[config.mk]
export PLATFORM = ihp-sg13g2
export DESIGN_NAME = rf_write_arbiter
export DESIGN_NICKNAME = d
export VERILOG_FILES = /design/src/rtl/mips24_pkg.sv /design/src/rtl/rf_scoreboard.sv /design/src/rtl/rf_write_arbiter.sv
export SDC_FILE = /design/constraint.sdc
export NUM_CORES = 1
export LEC_CHECK = 0
export BUFFER_PORTS_ARGS = -buffer_cell sg13g2_buf_2
export CAP_MARGIN = 0
export CORE_ASPECT_RATIO = 1.4
export CORE_MARGIN = 22
export CORE_UTILIZATION = 47
export CTS_CLUSTER_SIZE = 6
export DETAILED_ROUTE_END_ITERATION = 8
export PLACE_DENSITY = 0.88
export SYNTH_ARGS = -nofsm -noshare
export SYNTH_HDL_FRONTEND = slang
export SYNTH_HIERARCHICAL = 1
export SYNTH_SLANG_ARGS = --single-unit
[constraint.sdc]
create_clock -name clk -period 1.2 [get_ports clk]
set_clock_uncertainty 0.2 [all_clocks]
set_input_delay 0.24 -clock clk [delete_from_list [all_inputs] [get_ports clk]]
set_output_delay 0.24 -clock clk [all_outputs]
set_load 0.005 [all_outputs]
[src/rtl/mips24_pkg.sv]
// Shared widths and register-file typedefs for the mips24 datapath.
package mips24_pkg;

    localparam int unsigned DATA_W = 24;
    localparam int unsigned ADDR_W = 3;
    localparam int unsigned NREG   = 2 ** ADDR_W;
    localparam int unsigned CNT_W  = 2;

    typedef logic [ADDR_W-1:0] reg_addr_t;
    typedef logic [DATA_W-1:0] reg_data_t;
    typedef logic [CNT_W-1:0]  sb_cnt_t;

    localparam sb_cnt_t SB_CNT_MAX = '1;

endpackage

[src/rtl/rf_scoreboard.sv]
// Per-register outstanding-write counters with sticky overflow/underflow flag.
module rf_scoreboard
    import mips24_pkg::*;
#(
    parameter int unsigned P_ADDR_W = mips24_pkg::ADDR_W,
    parameter int unsigned P_NREG   = mips24_pkg::NREG
) (
    input  logic                clk,
    input  logic                rst_n,
    input  logic                inc_valid,
    input  logic [P_ADDR_W-1:0] inc_addr,
    input  logic                dec_valid,
    input  logic [P_ADDR_W-1:0] dec_addr,
    output logic [P_NREG-1:0]   busy,
    output logic                sb_err
);

    sb_cnt_t            r_cnt [P_NREG];
    logic               r_sb_err;
    sb_cnt_t            w_cnt_nxt [P_NREG];
    logic [P_NREG-1:0]  w_err_hit;

    // Next count per register; a simultaneous inc and dec cancel out.
    always_comb begin
        for (int unsigned r = 0; r < P_NREG; r++) begin
            w_cnt_nxt[r] = r_cnt[r];
            w_err_hit[r] = 1'b0;
            if (inc_valid && (inc_addr == P_ADDR_W'(r)) &&
                !(dec_valid && (dec_addr == P_ADDR_W'(r)))) begin
                if (r_cnt[r] == SB_CNT_MAX) w_err_hit[r] = 1'b1;
                else                        w_cnt_nxt[r] = r_cnt[r] + CNT_W'(1);
            end else if (dec_valid && (dec_addr == P_ADDR_W'(r)) &&
                         !(inc_valid && (inc_addr == P_ADDR_W'(r)))) begin
                if (r_cnt[r] == '0) w_err_hit[r] = 1'b1;
                else                w_cnt_nxt[r] = r_cnt[r] - CNT_W'(1);
            end
        end
    end

    // Counter and sticky error state.
    always_ff @(posedge clk) begin
        if (!rst_n) begin
            for (int unsigned r = 0; r < P_NREG; r++) r_cnt[r] <= '0;
            r_sb_err <= 1'b0;
        end else begin
            for (int unsigned r = 0; r < P_NREG; r++) r_cnt[r] <= w_cnt_nxt[r];
            if (|w_err_hit) r_sb_err <= 1'b1;
        end
    end

    // A register is busy while any write to it is outstanding.
    always_comb begin
        for (int unsigned r = 0; r < P_NREG; r++) busy[r] = (r_cnt[r] != '0);
    end

    assign sb_err = r_sb_err;

endmodule

[src/rtl/rf_write_arbiter.sv]
// Round-robin arbiter sharing the register-file write port between ALU and load writeback.
module rf_write_arbiter
    import mips24_pkg::*;
#(
    parameter int unsigned DATA_W = mips24_pkg::DATA_W,
    parameter int unsigned ADDR_W = mips24_pkg::ADDR_W,
    parameter int unsigned NREG   = mips24_pkg::NREG
) (
    input  logic              clk,
    input  logic              rst_n,
    input  logic              req0_valid,
    input  logic [ADDR_W-1:0] req0_rd,
    input  logic [DATA_W-1:0] req0_data,
    output logic              req0_ready,
    input  logic              req1_valid,
    input  logic [ADDR_W-1:0] req1_rd,
    input  logic [DATA_W-1:0] req1_data,
    output logic              req1_ready,
    input  logic              alloc_valid,
    input  logic [ADDR_W-1:0] alloc_rd,
    output logic              rf_we,
    output logic [ADDR_W-1:0] rf_rd,
    output logic [DATA_W-1:0] rf_data,
    output logic [NREG-1:0]   busy,
    output logic              sb_err
);

    logic              r_last_grant;
    logic              r_we;
    logic [ADDR_W-1:0] r_rd;
    logic [DATA_W-1:0] r_data;
    logic              w_gnt0;
    logic              w_gnt1;

    // Lone requester wins; on a tie the port that did not win last time wins.
    always_comb begin
        w_gnt0 = req0_valid && (!req1_valid || r_last_grant);
        w_gnt1 = req1_valid && (!req0_valid || !r_last_grant);
    end

    assign req0_ready = w_gnt0;
    assign req1_ready = w_gnt1;

    // Output register and round-robin pointer; address/data hold when idle.
    always_ff @(posedge clk) begin
        if (!rst_n) begin
            r_last_grant <= 1'b1;
            r_we         <= 1'b0;
            r_rd         <= '0;
            r_data       <= '0;
        end else if (w_gnt0) begin
            r_last_grant <= 1'b0;
            r_we         <= 1'b1;
            r_rd         <= req0_rd;
            r_data       <= req0_data;
        end else if (w_gnt1) begin
            r_last_grant <= 1'b1;
            r_we         <= 1'b1;
            r_rd         <= req1_rd;
            r_data       <= req1_data;
        end else begin
            r_we         <= 1'b0;
        end
    end

    assign rf_we   = r_we;
    assign rf_rd   = r_rd;
    assign rf_data = r_data;

    // Pending writes retire on the edge the register file captures them.
    rf_scoreboard #(
        .P_ADDR_W (ADDR_W),
        .P_NREG   (NREG)
    ) u_scoreboard (
        .clk       (clk),
        .rst_n     (rst_n),
        .inc_valid (alloc_valid),
        .inc_addr  (alloc_rd),
        .dec_valid (r_we),
        .dec_addr  (r_rd),
        .busy      (busy),
        .sb_err    (sb_err)
    );

endmodule

==> results of run 1 <==
cells by family after synthesis:
logic type             after synthesis  share of synthesized area, %
XOR/XNOR                             1                         0.289
AO/OA/AOI/OAI                       31                          6.14
flip-flops                          46                          44.9
other                                2                         0.289
AND/OR/NAND/NOR                    226                          41.4
multiplexers                         1                         0.361
buffers and inverters               24                          6.61
sequential cells by signal, summed over array words and instances, names as in the netlist:
| register | cells |
|---|---|
| rf_we | 1 |
| rf_rd | 3 |
| u_scoreboard/sb_err | 1 |
| rf_data | 24 |
| r_last_grant | 1 |
| u_scoreboard/r_cnt | 16 |
final timing paths:
path              slack [ns]                        to  cells past startpoint     startpoint
hold reg to reg         0.12               rf_data[20]                      2    rf_data[20]
hold / removal         0.007               rf_data[16]                      3  req1_data[16]
setup reg to reg       -0.08  u_scoreboard/r_cnt[0][6]                      7       rf_rd[2]
setup / recovery       -0.08  u_scoreboard/r_cnt[0][6]                      7       rf_rd[2]
where the power goes:
group          switching (uW)  total (uW)  internal, uW
logic                     243         531           287
clock network             345         627           281
registers                36.7        2210          2170
per-layer routing:
metal	wire length, um	share of wire (%)
Metal2	8160	57
Metal3	5270	37
Metal4	949	6.6
Metal5	0	0
cell usage in the layout (no fill, tap or decap), drive strengths merged:
cell type    count
nand2           23
tiehi           46
and3             2
buf            190
nand4            6
mux2             1
nor4             3
inv              9
and2             8
nand3          116
a221oi           3
o21ai           13
nor2            19
dlygate4sd3     37
or2             17
a22oi            6
dfrbpq          46
xnor2            1
a21oi            9
nor3             7
nand2b          11
and4             1
nor2b            7
or3              4
nand3b           2
tightest hold or removal path: stages:
cell and delay, ns:
buf_2 0.06, nand3_1 0.03, nand3_1 0.06
final cells by class:
cell class | count | area (um2)
Clock buffer | 9 | 131
Timing Repair Buffer | 218 | 2200
Clock inverter | 2 | 10.9
Fill cell | 499 | 3060
Tie cell | 46 | 334
Inverter | 7 | 38.1
Sequential cell | 46 | 2260
Multi-Input combinational cell | 259 | 2470
metrics by stage:
stage / worst slack, ns / area, um2 / power [uW] / instances / utilization (%)
finish: -0.0837 / 7440 / 3370 / 587 / 70.8
global route: -0.148 / 7440 / 3490 / 587 / 70.8
CTS: -0.0746 / 7300 / 3350 / 579 / 69.5
detailed placement: -0.183 / 6550 / 2660 / 529 / 62.3
global placement: -0.165 / 6550 / 2640 / 529 / 62.3
floorplan: -0.0200 / 5340 / 2440 / 375 / -
what timing repair did:
action                     in CTS  in global routing
pin swaps                      13                  7
setup buffers                   7                  5
setup endpoints to repair      15                 25
gates resized for setup        10                 12
hold endpoints to repair       20                  4
cloned                          0                  0
hold buffers                   33                  4
==> flow_metrics.env, run 1 <==
export IMPL_synthMostInstantiatedCell="nand3_1"
export IMPL_metal4_usage_pct=0.380
export IMPL_ys_types=35
export IMPL_cts_max_level=3
export IMPL_ys_ff_latch=46
export IMPL_slew_viol_final=0
export IMPL_ys_flop_type="dfrbpq_1"
export IMPL_cpMostUsedCell="or2_2"
export IMPL_firstDrtPassIters=4
export IMPL_synth_top_area_share_pct=44.9
export IMPL_status="finished with violations"
export IMPL_num_antenna_cells=0
export IMPL_clk_pin_slew_worst_paths_ns=0.05
export IMPL_whs_ns=0.00656
export IMPL_die_h_um=166
export IMPL_fanout_violations=0
export IMPL_busiest_layer="Metal2"
export IMPL_clock_path_buffers=2
export IMPL_die_x_um=131
export IMPL_grt_pass1_vias=3172
export IMPL_violations="setup timing"
export IMPL_finalHoldViolCount=0
export IMPL_io_buffer_count=100
export IMPL_cpPeakStageDelay_ns=0.20
export IMPL_cp_max_fo=4
export IMPL_fin_crit_ns=1.28
export IMPL_use_metal2_pct=25.3
export IMPL_rsz0062_at_grt="yes"
export IMPL_initial_core_util_pct=47.8
export IMPL_vias_per_cell=5.61
export IMPL_routed_wl_mm=14.4
export IMPL_netlist_top_cells_count="116 x nand3_1, 46 x dfrbpq_1, 22 x nand2_1, 18 x nor2_1, 13 x o21ai_1"
export IMPL_wire_per_inst_um=24.5
export IMPL_ir_drop_mv=6.08
export IMPL_dieArea_um2=21800
export IMPL_grt_util_metal3_pct=11.3
export IMPL_drt_first_iter_violations=248
export IMPL_start_kind="register"
export IMPL_drive_above_1_share_pct=26.7
export IMPL_cp_end_kind="register"
export IMPL_worstMarginPinSlew_ns=0.207
export IMPL_cts_tree="built"
export IMPL_synthTopCellsByArea="dfrbpq_1 45%, nand3_1 21%, buf_8 3.8%, nand2_1 3.2%, nor2_1 2.6%"
export IMPL_grt_ovfl_total=0
export IMPL_critPathTopFamily="simple AND/OR/NAND/NOR gates"
export IMPL_ys_seq_area_share_pct=44.9
export IMPL_antenna_found_initial=0
export IMPL_grt_total_usage_pct=8.79
export IMPL_synth_top_area_cell="dfrbpq_1"
export IMPL_io_pins=101
export IMPL_synth_cells=331
export IMPL_clock_fmax_mhz=779
export IMPL_drcViolationCount=0
export IMPL_area_growth_pct=48.2
export IMPL_finalNetCount=649
export IMPL_crit_path_cell_trace="nand2b_2 > or2_2 > buf_1 > or2_2 > o21ai_1 > nand2b_1 > a21oi_1"
export IMPL_syn_area_per_cell_um2=15.2
export IMPL_numCtsBuffers=9
export IMPL_slew_headroom_pct=91.8
export IMPL_routabilityCongestion=0.576
export IMPL_tns_ns=-0.418
export IMPL_crit_type="register to register"
export IMPL_crit_slowest_cell="dfrbpq_2"
export IMPL_clk_latency_ns=0.23
export IMPL_arrival_ns=1.18
export IMPL_maxCapViolations=0
export IMPL_fp_row_count=32
export IMPL_power_density_nw_per_um2=453
export IMPL_hpwlAfterDp_mm=10.6
export IMPL_dr_total_vias=3295
export IMPL_syn_cell_area_um2=5020
export IMPL_finalCritPeriodShare_pct=107
export IMPL_core_um2=10500
export IMPL_grt_max_degree=9
export IMPL_synth_warnings=4
export IMPL_worst_ep_required_time_ns=1.10
export IMPL_grt_pass1_wl_mm=21.4
export IMPL_power_leakage_uw=0.247
export IMPL_postRouteAntennaNets=0
export IMPL_hp_class="input pin to register"
export IMPL_clock_sinks=46
export IMPL_worst_path_buf_inv=1
export IMPL_setup_viol=10
export IMPL_nWellTaps=0
export IMPL_setup_ws_ns=-0.0837
export IMPL_cts_root_buf="buf_4"
No activity file was read; power rests on OpenSTA's default activity.
==> run 2: changes to the inputs <==
Settings changed: PLACE_DENSITY 0.88 to 0.79, SYNTH_HIERARCHICAL 1 to unset.
Clock period 1.2 ns to 1.05 ns, I/O delays scaled along.
==> run 2 against run 1 <==
The run still ends with setup timing unresolved. Worst setup slack lost 0.20 ns. Synthesized cell count shrank 0.91%. Critical path type unchanged. Clock power grew 28%. Register-to-register slack lost 0.20 ns. Via count grew 12%. Utilization grew 12 points.
==> flow_metrics.env, run 2 <==
export IMPL_slew_headroom_pct=91.3
export IMPL_dieArea_um2=21100
export IMPL_synthTopCellsByArea="dfrbpq_1 47%, nand2_1 7.8%, o21ai_1 7.6%, a21oi_1 6.7%, and2_1 6.1%"
export IMPL_grt_pass1_wl_mm=22.4
export IMPL_synth_mux_area_fraction_pct=1.14
export IMPL_status="finished with violations"
export IMPL_synth_warnings=1
export IMPL_synth_top_area_share_pct=47.2
export IMPL_die_h_um=163
export IMPL_min_to="rf_data[15]"
export IMPL_arrival_ns=1.24
export IMPL_io_pins=101
export IMPL_layout_commonest_cell="buf_2"
export IMPL_postRouteAntennaNets=0
export IMPL_synth_top_area_cell="dfrbpq_1"
export IMPL_netlist_top_cells_count="51 x nand2_1, 46 x dfrbpq_1, 40 x o21ai_1, 35 x a21oi_1, 32 x and2_1"
export IMPL_metal4_usage_pct=0.649
export IMPL_clock_path_buffers=2
export IMPL_design_area_um2=8280
export IMPL_final_cell_mix="116 x buf_2, 95 x buf_1, 46 x tiehi"
export IMPL_crit_path_cell_trace="nand2b_1 > nor3_2 > buf_1 > nor3_1 > nor2_1 > and4_1 > a21oi_1"
export IMPL_grt_pass1_vias=3272
export IMPL_antenna_found_initial=0
export IMPL_clk_latency_ns=0.23
export IMPL_ir_drop_mv=5.67
export IMPL_vias_per_cell=5.84
export IMPL_numCtsBuffers=9
export IMPL_finalHoldViolCount=0
export IMPL_cpPeakStageDelay_ns=0.23
export IMPL_cts_root_buf="buf_4"
export IMPL_power_leakage_uw=0.187
export IMPL_fin_crit_ns=1.33
export IMPL_finalNetCount=689
export IMPL_setup_ws_ns=-0.281
export IMPL_grt_ovfl_total=0
export IMPL_num_antenna_cells=0
export IMPL_rr_startpoint="rf_rd[1]"
export IMPL_finalCritPeriodShare_pct=127
export IMPL_maxCapViolations=0
export IMPL_routabilityCongestion=0.561
export IMPL_setup_viol=49
export IMPL_cts_max_level=3
export IMPL_ys_flop_type="dfrbpq_1"
export IMPL_grt_util_metal3_pct=11.7
export IMPL_wire_per_inst_um=27.4
export IMPL_clk_pin_slew_worst_paths_ns=0.05
export IMPL_clock_sinks=46
export IMPL_area_growth_pct=73.5
export IMPL_cts_tree="built"
export IMPL_power_density_nw_per_um2=501
export IMPL_use_metal2_pct=28.9
export IMPL_fanout_violations=0
export IMPL_largest_reg_flops=24
export IMPL_fp_row_count=31
export IMPL_io_buffer_count=100
export IMPL_drcViolationCount=0
export IMPL_synth_comb_area_leader="simple AND/OR/NAND/NOR gates"
export IMPL_syn_area_per_cell_um2=14.5
export IMPL_drt_first_iter_violations=260
export IMPL_violations="setup timing"
export IMPL_synth_compound_area_share_pct=17.1
export IMPL_worst_path_buf_inv=1
export IMPL_cp_end_kind="register"
export IMPL_hpwlAfterDp_mm=10.2
export IMPL_hold_path_depth=3
export IMPL_synth_simple_gate_area_share_pct=31.6
export IMPL_syn_cell_area_um2=4770
export IMPL_synthMostInstantiatedCell="nand2_1"
export IMPL_min_from="req1_data[15]"
export IMPL_synth_cells=328
export IMPL_worst_ep_required_time_ns=0.96
export IMPL_initial_core_util_pct=47.9
export IMPL_die_x_um=129
export IMPL_place_area_um2=6770
export IMPL_ys_types=30
export IMPL_nWellTaps=0
export IMPL_worst_r2r_endpoint="u_scoreboard.sb_err"
export IMPL_ys_ff_latch=46
export IMPL_dr_total_vias=3688
export IMPL_synth_xor_area_share_pct=0
export IMPL_ys_seq_area_share_pct=47.2
export IMPL_reg2reg_slack_ns=-0.28
export IMPL_clock_fmax_mhz=751
export IMPL_rsz0062_at_grt="yes"
export IMPL_crit_type="register to register"
export IMPL_grt_max_degree=9
export IMPL_r2r_cells=7
export IMPL_critPathTopFamily="simple AND/OR/NAND/NOR gates"
export IMPL_firstDrtPassIters=4
export IMPL_core_um2=9960
export IMPL_routed_wl_mm=17.3
export IMPL_drive_above_1_share_pct=34.5
export IMPL_grt_total_usage_pct=9.78
export IMPL_start_kind="register"
export IMPL_slew_viol_final=0
export IMPL_startpoint="rf_rd[1]"
export IMPL_cp_max_fo=7
export IMPL_worstMarginPinSlew_ns=0.218
export IMPL_busiest_layer="Metal2"
export IMPL_tns_ns=-7.35
export IMPL_whs_ns=0.00137
export IMPL_crit_slowest_cell="dfrbpq_2"
export IMPL_hp_class="input pin to register"
[run 2: area by class of cell]
class                           count  area (um2)
Clock inverter                      2        10.9
Tie cell                           46         334
Timing Repair Buffer              254        2850
Clock buffer                       14         167
Multi-Input combinational cell    265        2600
Fill cell                         357        1680
Sequential cell                    46        2280
Inverter                            5        36.3
[run 2: how the worst max path moves through the flow]
stage	cells past startpoint	end	slack, ns
2_1_floorplan	6	u_scoreboard.r_cnt[1][2]	-0.11
3_3_place_gp	8	u_scoreboard.sb_err	-0.24
3_5_place_dp	9	u_scoreboard.r_cnt[1][0]	-0.29
4_1_cts	6	u_scoreboard.r_cnt[1][2]	-0.21
5_1_grt	6	u_scoreboard.r_cnt[0][0]	-0.35
6_report	7	u_scoreboard.sb_err	-0.28
[run 2: per-layer routing]
metal | wire length, um | up-vias
Metal5 | 0 | -
Metal4 | 2080 | 0
Metal3 | 5960 | 227
Metal2 | 9290 | 1734
Metal1 | - | 1727
[run 2: through the flow]
step                      util [%]  total power, uW  instances  worst slack, ns
after floorplan                  -             2780        373           -0.113
after global placement        68.0             3060        545           -0.239
after detailed placement      68.0             3090        546           -0.289
after CTS                     78.7             3980        615           -0.211
after global routing          83.1             4280        632           -0.355
final                         83.1             4140        632           -0.281
[run 2: timing repair]
action | CTS | global route
pin swaps | 57 | 53
endpoints found under the setup margin | 53 | 59
resized for setup | 56 | 41
hold buffers | 21 | 1
setup buffers | 33 | 19
endpoints found under the hold margin | 21 | 1
[run 2: cells by family after synthesis]
family | Yosys count
flip-flops | 46
buffers and inverters | 16
AO/OA/AOI/OAI | 86
AND/OR/NAND/NOR | 176
other | 1
multiplexers | 3
[run 2: worst min-delay path, delay by kind of cell]
kind            cells  cell delay, ns
compound gates      2            0.13
buf+inv             1            0.06
[run 2: report_power, final]
group | internal [uW] | total (uW) | switching (uW)
Sequential | 2480 | 2530 | 46.3
Combinational | 453 | 817 | 364
Clock | 375 | 801 | 425
==> run 3: changes to the inputs <==
Clock period 1.05 ns to 1.2 ns, I/O delays scaled along.
==> run 3 against run 2 <==
The flow still finishes with violations (setup timing). Combinational power fell by 36%. Non-clock buffer count is 49 lower. Count of clock-buffer cells in the layout is the same. Clock power decreased by 17%. Sequential share of layout area rose by 3.6 points. Final cell count shrank 7.8%.
==> flow_metrics.env, run 3 (same netlist as run 2, synthesis figures left out) <==
export IMPL_status="finished with violations"
export IMPL_violations="setup timing"
export IMPL_cts_max_level=3
export IMPL_p_int_uw=2780
export IMPL_io_pins=101
export IMPL_fp_row_count=31
export IMPL_arrival_ns=1.22
export IMPL_slew_headroom_pct=92.3
export IMPL_start_kind="register"
export IMPL_num_antenna_cells=0
export IMPL_clk_latency_ns=0.23
export IMPL_postRouteAntennaNets=0
export IMPL_finalHoldViolCount=0
export IMPL_cts_root_buf="buf_4"
export IMPL_drive_above_1_share_pct=31.0
export IMPL_core_um2=9960
export IMPL_p_seq_share_pct=65.2
export IMPL_die_h_um=163
export IMPL_hpwlAfterDp_mm=9.82
export IMPL_clock_path_buffers=2
export IMPL_worstMarginPinSlew_ns=0.192
export IMPL_clock_fmax_mhz=762
export IMPL_clockPowerShare_pct=19.5
export IMPL_dr_total_vias=3026
export IMPL_numCtsBuffers=9
export IMPL_routabilityCongestion=0.579
export IMPL_routed_wl_mm=12.7
export IMPL_die_x_um=129
export IMPL_clock_sinks=46
export IMPL_power_frac_comb_pct=15.3
export IMPL_setup_ws_ns=-0.112
export IMPL_drcViolationCount=0
export IMPL_clk_pin_slew_worst_paths_ns=0.05
export IMPL_finalNetCount=640
export IMPL_pre_cts_slack_ns=-0.149
export IMPL_cts_tree="built"
export IMPL_vias_per_cell=5.19
export IMPL_fanout_violations=0
export IMPL_area_growth_pct=53.1
export IMPL_cp_end_kind="register"
export IMPL_finalCritPeriodShare_pct=109
export IMPL_io_buffer_count=100
export IMPL_fin_crit_ns=1.31
export IMPL_power_density_nw_per_um2=465
export IMPL_layout_commonest_cell="buf_2"
export IMPL_grt_max_degree=9
export IMPL_slew_viol_final=0
export IMPL_rsz0062_at_grt="yes"
export IMPL_switching_share_pct=17.9
export IMPL_grt_pass1_wl_mm=18.9
export IMPL_largest_reg_flops=24
export IMPL_maxCapViolations=0
export IMPL_power_leakage_uw=0.215
export IMPL_hp_class="input pin to register"
export IMPL_initial_core_util_pct=47.9
export IMPL_worst_ep_required_time_ns=1.11
export IMPL_final_cell_mix="121 x buf_2, 67 x buf_1, 46 x tiehi"
export IMPL_ir_drop_mv=4.57
export IMPL_firstDrtPassIters=5
export IMPL_antenna_found_initial=0
export IMPL_reg2reg_slack_ns=-0.11
export IMPL_grt_pass1_vias=2923
export IMPL_drt_first_iter_violations=159
export IMPL_setup_viol=16
export IMPL_fillers=482
export IMPL_wire_per_inst_um=21.7
export IMPL_grt_total_usage_pct=8.22
export IMPL_crit_type="register to register"
export IMPL_p_sw_uw=608
export IMPL_grt_ovfl_total=0
export IMPL_tns_ns=-0.693
export IMPL_dieArea_um2=21100
export IMPL_nWellTaps=0
export IMPL_cp_max_fo=5
[run 3: cell types whose count changed in the layout (fill, tap and decap cells not counted), sizes merged]
cell,change
buf,-31
dlygate4sd3,-18
[run 3: power by group through the flow]
stage	registers, uW	logic, uW	clock network [uW]
after floorplan	2230	187	0
after detailed placement	2230	439	0
after global routing	2210	568	748
final	2210	519	662
after CTS	2210	477	679
after global placement	2230	427	0
[run 3: critical path, stage by stage, from the launching register on]
cell      delay [ns]
dfrbpq_2        0.23
nor2b_2         0.14
and3_1          0.16
buf_2           0.10
or2_1           0.10
nand2_1         0.07
mux2_1          0.14
a21oi_1         0.06
[run 3: path summary, 6_finish.rpt]
kind                               startpoint                        to  cells past startpoint
worst max register to register          rf_we  u_scoreboard.r_cnt[1][0]                      7
worst min register to register    rf_data[22]               rf_data[22]                      2
worst max-delay path                    rf_we  u_scoreboard.r_cnt[1][0]                      7
worst min-delay path            req1_data[13]               rf_data[13]                      3
[run 3: layout make-up]
type	count	area, um2	share of cell area [%]
clock buffers	14	167	2.29
clock inverters	2	10.9	0.149
flip-flops and latches	46	2270	31.0
inverters	5	36.3	0.497
multi-input cells	265	2470	33.8
tie cells	46	334	4.57
repair buffers	205	2020	27.7
[run 3: repair_timing]
action                                 CTS  global route
pin swaps                               25            24
setup buffers                           20            12
setup endpoints to repair               18            36
gates resized for setup                 26            24
hold buffers                             2             2
endpoints found under the hold margin    1             2
[run 3: stage by stage]
step / area, um2 / utilization [%] / total power (uW) / std cells / hold slack [ns]
2_1_floorplan: 5100 / - / 2420 / 373 / 0.0701
3_3_place_gp: 6570 / 66.0 / 2660 / 532 / 0.0718
3_5_place_dp: 6570 / 66.0 / 2670 / 532 / 0.0753
4_1_cts: 7050 / 70.8 / 3360 / 570 / 0.00299
5_1_grt: 7300 / 73.3 / 3530 / 583 / 0.00143
6_report: 7300 / 73.3 / 3390 / 583 / 0.0167
[run 3: routing by layer]
layer / track usage, % / vias to the layer above / routed length [um]
Metal2: 22.9 / 1319 / 7330
Metal1: - / 1618 / -
Metal4: 0.0896 / 0 / 503
Metal3: 11.3 / 89 / 4820
Metal5: 0 / - / 0
